==> src/rtl/alu_cmd_ctrl.sv <==
// Command sequencer: assembles header/operand frames from UART RX bytes, runs one
// ALU operation, and streams the result plus a status byte back under valid/ready.
module alu_cmd_ctrl #(
    parameter int WIDTH   = 16,
    parameter int TIMEOUT = 4
) (
    input  logic             clk,
    input  logic             rst,
    input  logic [7:0]       rx_data,
    input  logic             rx_valid,
    output logic [7:0]       tx_data,
    output logic             tx_valid,
    input  logic             tx_ready,
    output logic [WIDTH-1:0] alu_a,
    output logic [WIDTH-1:0] alu_b,
    output logic [1:0]       alu_func,
    output logic             alu_enable,
    input  logic [WIDTH-1:0] alu_out,
    input  logic             alu_carry,
    input  logic             alu_flag,
    output logic             busy,
    output logic             cmd_err
);

    localparam int NB = WIDTH / 8;
    localparam int IW = $clog2(NB + 1);
    localparam int TW = (TIMEOUT > 1) ? $clog2(TIMEOUT) : 1;

    typedef enum logic [2:0] {
        S_IDLE,
        S_RX_A,
        S_RX_B,
        S_EXEC,
        S_WAIT,
        S_TX
    } state_t;

    state_t           state_q, state_d;
    logic [IW-1:0]    cnt_q, cnt_d;
    logic [TW-1:0]    wait_q, wait_d;
    logic [WIDTH-1:0] a_q, a_d;
    logic [WIDTH-1:0] b_q, b_d;
    logic [1:0]       func_q, func_d;
    logic [WIDTH-1:0] res_q, res_d;
    logic             carry_q, carry_d;
    logic             div0_q, div0_d;
    logic             tmo_q, tmo_d;
    logic             cmd_err_q, cmd_err_d;
    logic             enable_c;
    logic [7:0]       tx_byte_c;
    logic             is_hdr_c;
    logic             div_zero_c;

    always_ff @(posedge clk) begin
        if (rst) begin
            state_q   <= S_IDLE;
            cnt_q     <= '0;
            wait_q    <= '0;
            a_q       <= '0;
            b_q       <= '0;
            func_q    <= '0;
            res_q     <= '0;
            carry_q   <= 1'b0;
            div0_q    <= 1'b0;
            tmo_q     <= 1'b0;
            cmd_err_q <= 1'b0;
        end else begin
            state_q   <= state_d;
            cnt_q     <= cnt_d;
            wait_q    <= wait_d;
            a_q       <= a_d;
            b_q       <= b_d;
            func_q    <= func_d;
            res_q     <= res_d;
            carry_q   <= carry_d;
            div0_q    <= div0_d;
            tmo_q     <= tmo_d;
            cmd_err_q <= cmd_err_d;
        end
    end

    always_comb begin
        state_d    = state_q;
        cnt_d      = cnt_q;
        wait_d     = wait_q;
        a_d        = a_q;
        b_d        = b_q;
        func_d     = func_q;
        res_d      = res_q;
        carry_d    = carry_q;
        div0_d     = div0_q;
        tmo_d      = tmo_q;
        cmd_err_d  = 1'b0;
        enable_c   = 1'b0;
        is_hdr_c   = (rx_data[7:2] == 6'b101000);
        div_zero_c = (func_q == 2'b11) && (b_q == '0);

        // Byte indices 0..NB-1 select result bytes; index NB is the status byte.
        tx_byte_c = {5'b0, tmo_q, div0_q, carry_q};
        for (int i = 0; i < NB; i++) begin
            if (cnt_q == IW'(i)) tx_byte_c = res_q[i*8 +: 8];
        end

        case (state_q)
            S_IDLE: begin
                if (rx_valid) begin
                    if (is_hdr_c) begin
                        func_d  = rx_data[1:0];
                        cnt_d   = '0;
                        state_d = S_RX_A;
                    end else begin
                        cmd_err_d = 1'b1;
                    end
                end
            end
            S_RX_A: begin
                if (rx_valid) begin
                    for (int i = 0; i < NB; i++) begin
                        if (cnt_q == IW'(i)) a_d[i*8 +: 8] = rx_data;
                    end
                    if (cnt_q == IW'(NB - 1)) begin
                        cnt_d   = '0;
                        state_d = S_RX_B;
                    end else begin
                        cnt_d = cnt_q + IW'(1);
                    end
                end
            end
            S_RX_B: begin
                if (rx_valid) begin
                    for (int i = 0; i < NB; i++) begin
                        if (cnt_q == IW'(i)) b_d[i*8 +: 8] = rx_data;
                    end
                    if (cnt_q == IW'(NB - 1)) begin
                        cnt_d   = '0;
                        state_d = S_EXEC;
                    end else begin
                        cnt_d = cnt_q + IW'(1);
                    end
                end
            end
            S_EXEC: begin
                cmd_err_d = rx_valid;
                cnt_d     = '0;
                wait_d    = '0;
                if (div_zero_c) begin
                    res_d   = '0;
                    carry_d = 1'b0;
                    div0_d  = 1'b1;
                    tmo_d   = 1'b0;
                    state_d = S_TX;
                end else begin
                    enable_c = 1'b1;
                    state_d  = S_WAIT;
                end
            end
            S_WAIT: begin
                cmd_err_d = rx_valid;
                if (alu_flag) begin
                    res_d   = alu_out;
                    carry_d = alu_carry;
                    div0_d  = 1'b0;
                    tmo_d   = 1'b0;
                    state_d = S_TX;
                end else if (wait_q == TW'(TIMEOUT - 1)) begin
                    res_d   = '0;
                    carry_d = 1'b0;
                    div0_d  = 1'b0;
                    tmo_d   = 1'b1;
                    state_d = S_TX;
                end else begin
                    wait_d = wait_q + TW'(1);
                end
            end
            S_TX: begin
                cmd_err_d = rx_valid;
                if (tx_ready) begin
                    if (cnt_q == IW'(NB)) begin
                        cnt_d   = '0;
                        state_d = S_IDLE;
                    end else begin
                        cnt_d = cnt_q + IW'(1);
                    end
                end
            end
            default: state_d = S_IDLE;
        endcase
    end

    assign tx_valid   = (state_q == S_TX);
    assign tx_data    = tx_valid ? tx_byte_c : 8'h00;
    assign busy       = (state_q != S_IDLE);
    assign alu_enable = enable_c;
    assign alu_a      = a_q;
    assign alu_b      = b_q;
    assign alu_func   = func_q;
    assign cmd_err    = cmd_err_q;

endmodule
==> config.mk <==
export PLATFORM = asap7
export DESIGN_NAME = alu_cmd_ctrl
export DESIGN_NICKNAME = d
export VERILOG_FILES = /design/src/rtl/alu_cmd_ctrl.sv
export SDC_FILE = /design/constraint.sdc
export NUM_CORES = 1
export LEC_CHECK = 0
export BUFFER_PORTS_ARGS = -buffer_cell BUFx2_ASAP7_75t_R
export CAP_MARGIN = 20
export CORE_MARGIN = 1
export CORE_UTILIZATION = 45
export CORNER = TC
export CTS_CLUSTER_SIZE = 24
export DETAILED_ROUTE_END_ITERATION = 16
export PLACE_DENSITY = 0.67
export SLEW_MARGIN = 20
export SYNTH_ARGS = -nofsm -noshare
export SYNTH_HDL_FRONTEND = slang
export SYNTH_SLANG_ARGS = --single-unit
==> constraint.sdc <==
# times in ps, capacitances in fF
create_clock -name clk -period 280 [get_ports clk]
set_clock_uncertainty 15 [all_clocks]
set_input_delay 28 -clock clk [delete_from_list [all_inputs] [get_ports clk]]
set_output_delay 28 -clock clk [all_outputs]
set_load 10 [all_outputs]
==> results.py <==
metrics = {
    "finish": {
        "filler_cell_count": 455,
        "seqCellArea_sq_um": 17.80,
        "layout_commonest_cell": "BUFx2",
        "nets": 532,
        "final_cell_mix": "152 x BUFx2, 60 x DFFHQNx1, 57 x INVx1, 46 x OA211x2, 38 x AO21x1",
        "final_layout_size_suffix_gt1_share_pct": 54.83,
        "syn2layout_area_growth_pct": 41.42,
        "multi_input_area_sq_um": 19.58,
        "num_antenna_cells": 0,
    },
    "placement": {
        "place_ws_ps": 11.09,
        "place_congestion": 0.5773,
        "io_buffers": 75,
        "hpwl_um": 671.2,
    },
    "sta": {
        "fin_crit_ps": 308.3,
        "finalMaxSlewViolations": 0,
        "setup_violations": 9,
        "worst_slack_ps": -28.35,
        "fin_crit_sh_pct": 110.1,
        "final_hold_viol_count": 0,
        "slew_headroom_pct": 78.27,
        "rsz0062_at_grt": "yes",
        "worst_slew_pin_slew_ps": 69.53,
        "max_freq_ghz": 3.243,
    },
    "synthesis": {
        "yosysSeqAreaShare_pct": 42.61,
        "syn-cell-area_sq_um": 41.74,
        "yosys_warnings": 1,
        "synth-seq-cells": 61,
        "avgSynthCellArea_sq_um": 0.1269,
        "yosysUniqueCellTypes": 31,
        "syn_nets": 359,
        "synth_cells": 329,
    },
    "floorplanning": {
        "num_io_pins": 76,
        "core-area_sq_um": 90.32,
        "die-area_sq_um": 135.3,
        "dieWidth_um": 11.63,
        "die_y_um": 11.63,
        "initial_utilization_pct": 46.22,
        "placement_rows": 35,
    },
    "power_and_ir_drop": {
        "power.total_uw": 598.9,
        "cellLeakagePower_nw": 65.44,
        "vdd_ir_drop_max_v": 0.003573,
        "p_per_area_nw_per_um2": 10150,
    },
    "job": {
        "drv_cap": 0,
    },
    "global_routing": {
        "grt_overflow": 0,
        "grt_first_pass_wirelength_mm": 1.682,
        "grt_start_max_net_pins": 33,
        "grt_usage_pct": 9.467,
        "grt_pass1_vias": 3679,
    },
    "clock_tree": {
        "cts_buffers": 9,
        "clk_latency_ps": 65,
        "cts.clk_slew.worst_paths_ps": 36,
        "h-tree-depth": 3,
        "cts_tree": "done",
        "clock_path_buffers": 2,
        "root_buffer": "BUFx2",
        "cts_num_sinks": 61,
    },
    "run_status": {
        "violations": "setup timing",
        "status": "finished with violations",
    },
    "worst_setup_path": {
        "worstPathArrival_ps": 265,
        "cp_max_fo": 5,
        "start_kind": "flip-flop",
        "slowest_stage": "DFFHQNx1",
        "endpoint_kind": "primary output",
        "slowest_delay_ps": 70,
        "crit_type": "flip-flop to primary output",
        "worstPathCellList": "INVx2 > AND3x2 > AND2x4 > OA211x2 > BUFx6f",
        "timing.reg2reg.setup_slack_ps": 4,
        "required_ps": 237,
        "reg2reg_depth": 6,
    },
    "detailed_routing": {
        "finalWirelength_mm": 1.028,
        "ant_nets": 0,
        "drc": 0,
        "wl_per_cell_um": 1.782,
        "drt-initial-drc-count": 136,
        "viasPerCell": 6.489,
        "vias": 3744,
        "drtPass1Iterations": 4,
    },
    "hold_path": {
        "hold_path.class": "input port to flip-flop",
        "holdPathStages": 5,
    },
}
-- final cells by class --
cell class | instances | area share (%)
Timing Repair Buffer | 185 | 25.36
Inverter | 63 | 4.865
Tap cell | 70 | 3.458
Clock inverter | 5 | 0.7903
Clock buffer | 11 | 2.198
Sequential cell | 61 | 30.16
Multi-Input combinational cell | 182 | 33.17
-- flip-flops by register name (all words and copies together) (netlist names) --
name / count
cnt_q: 2
wait_q: 2
cmd_err: 1
alu_func: 2
state_q: 3
alu_b: 16
tmo_q: 1
div0_q: 1
carry_q: 1
res_q: 16
alu_a: 16
-- worst max-delay path, delay by kind of cell, from the launching register on --
kind | cells | cell delay (ps)
buf+inv | 2 | 38
flops | 1 | 70
simple gates | 2 | 59
compound gates | 1 | 30
-- power breakdown --
group | switching (mW) | internal (mW) | total (mW)
logic | 0.0699 | 0.0588 | 0.129
clock network | 0.109 | 0.0923 | 0.201
registers | 0.00264 | 0.267 | 0.269
-- stage by stage --
step	instance area (sq um)	utilization (%)	instances	TNS, ps	hold slack [ps]
after floorplan	41.77	-	329	0	8.693
after CTS	58.26	64.50	570	-212.5	0.003830
after global routing	59.03	65.36	577	-318.1	6.669
after global placement	48.99	54.24	468	0	35.27
final	59.03	65.36	577	-231.5	7.649
after detailed placement	48.99	54.24	468	0	35.26
-- cells in the mapped netlist --
master | number | area (sq um)
AND2x2 | 6 | 0.5249
AND2x4 | 1 | 0.1458
AND3x1 | 15 | 1.312
AND4x1 | 3 | 0.3062
AND4x2 | 1 | 0.1166
AND5x1 | 1 | 0.1166
AND5x2 | 1 | 0.2916
AO21x1 | 38 | 3.324
AO31x2 | 1 | 0.2333
AO32x1 | 19 | 2.216
AOI211x1 | 2 | 0.3499
AOI21x1 | 2 | 0.2333
AOI221x1 | 1 | 0.2041
BUFx2 | 16 | 1.166
BUFx3 | 4 | 0.3499
BUFx6f | 3 | 0.4374
DFFHQNx1 | 61 | 17.79
INVx1 | 61 | 2.668
INVx2 | 1 | 0.05832
INVx3 | 1 | 0.07290
NAND2x1 | 20 | 1.750
NAND3x1 | 2 | 0.3208
NOR2x1 | 9 | 0.7873
OA211x2 | 46 | 5.365
OA21x2 | 5 | 0.5103
OA33x2 | 1 | 0.1458
OAI21x1 | 2 | 0.2333
OR2x2 | 1 | 0.08748
OR4x1 | 3 | 0.3062
XNOR2x2 | 1 | 0.1604
XOR2x2 | 1 | 0.1604
-- cell families after synthesis --
group,count (synthesis),synth area share (%)
compound gates,117,30.70
buf+inv,86,11.39
simple gates,63,14.53
flops,61,42.61
xor+xnor,2,0.7684
-- per-layer routing --
| layer | GRT usage (%) | up-vias | routed length [um] |
|---|---|---|---|
| M1 | - | 1496 | - |
| M2 | 19.22 | 1930 | 365 |
| M3 | 19.74 | 268 | 512 |
| M4 | 3.813 | 50 | 106 |
| M5 | 3.336 | 0 | 44 |
| M6 | 0 | 0 | 0 |
| M7 | 0 | - | 0 |
-- worst paths after layout --
| check | start | to |
|---|---|---|
| min | rst | wait_q[0] |
| min reg2reg | res_q[1] | res_q[1] |
| max reg2reg | state_q[0] | res_q[15] |
| max | state_q[2] | tx_data[7] |
-- what timing repair did --
item,in CTS,in global routing
endpoints found under the setup margin,11,15
hold endpoints to repair,57,15
resized for setup,40,7
setup buffers,12,3
hold buffers,74,5
pin swaps,4,1
Note: power is estimated with default switching activity, not from simulation.
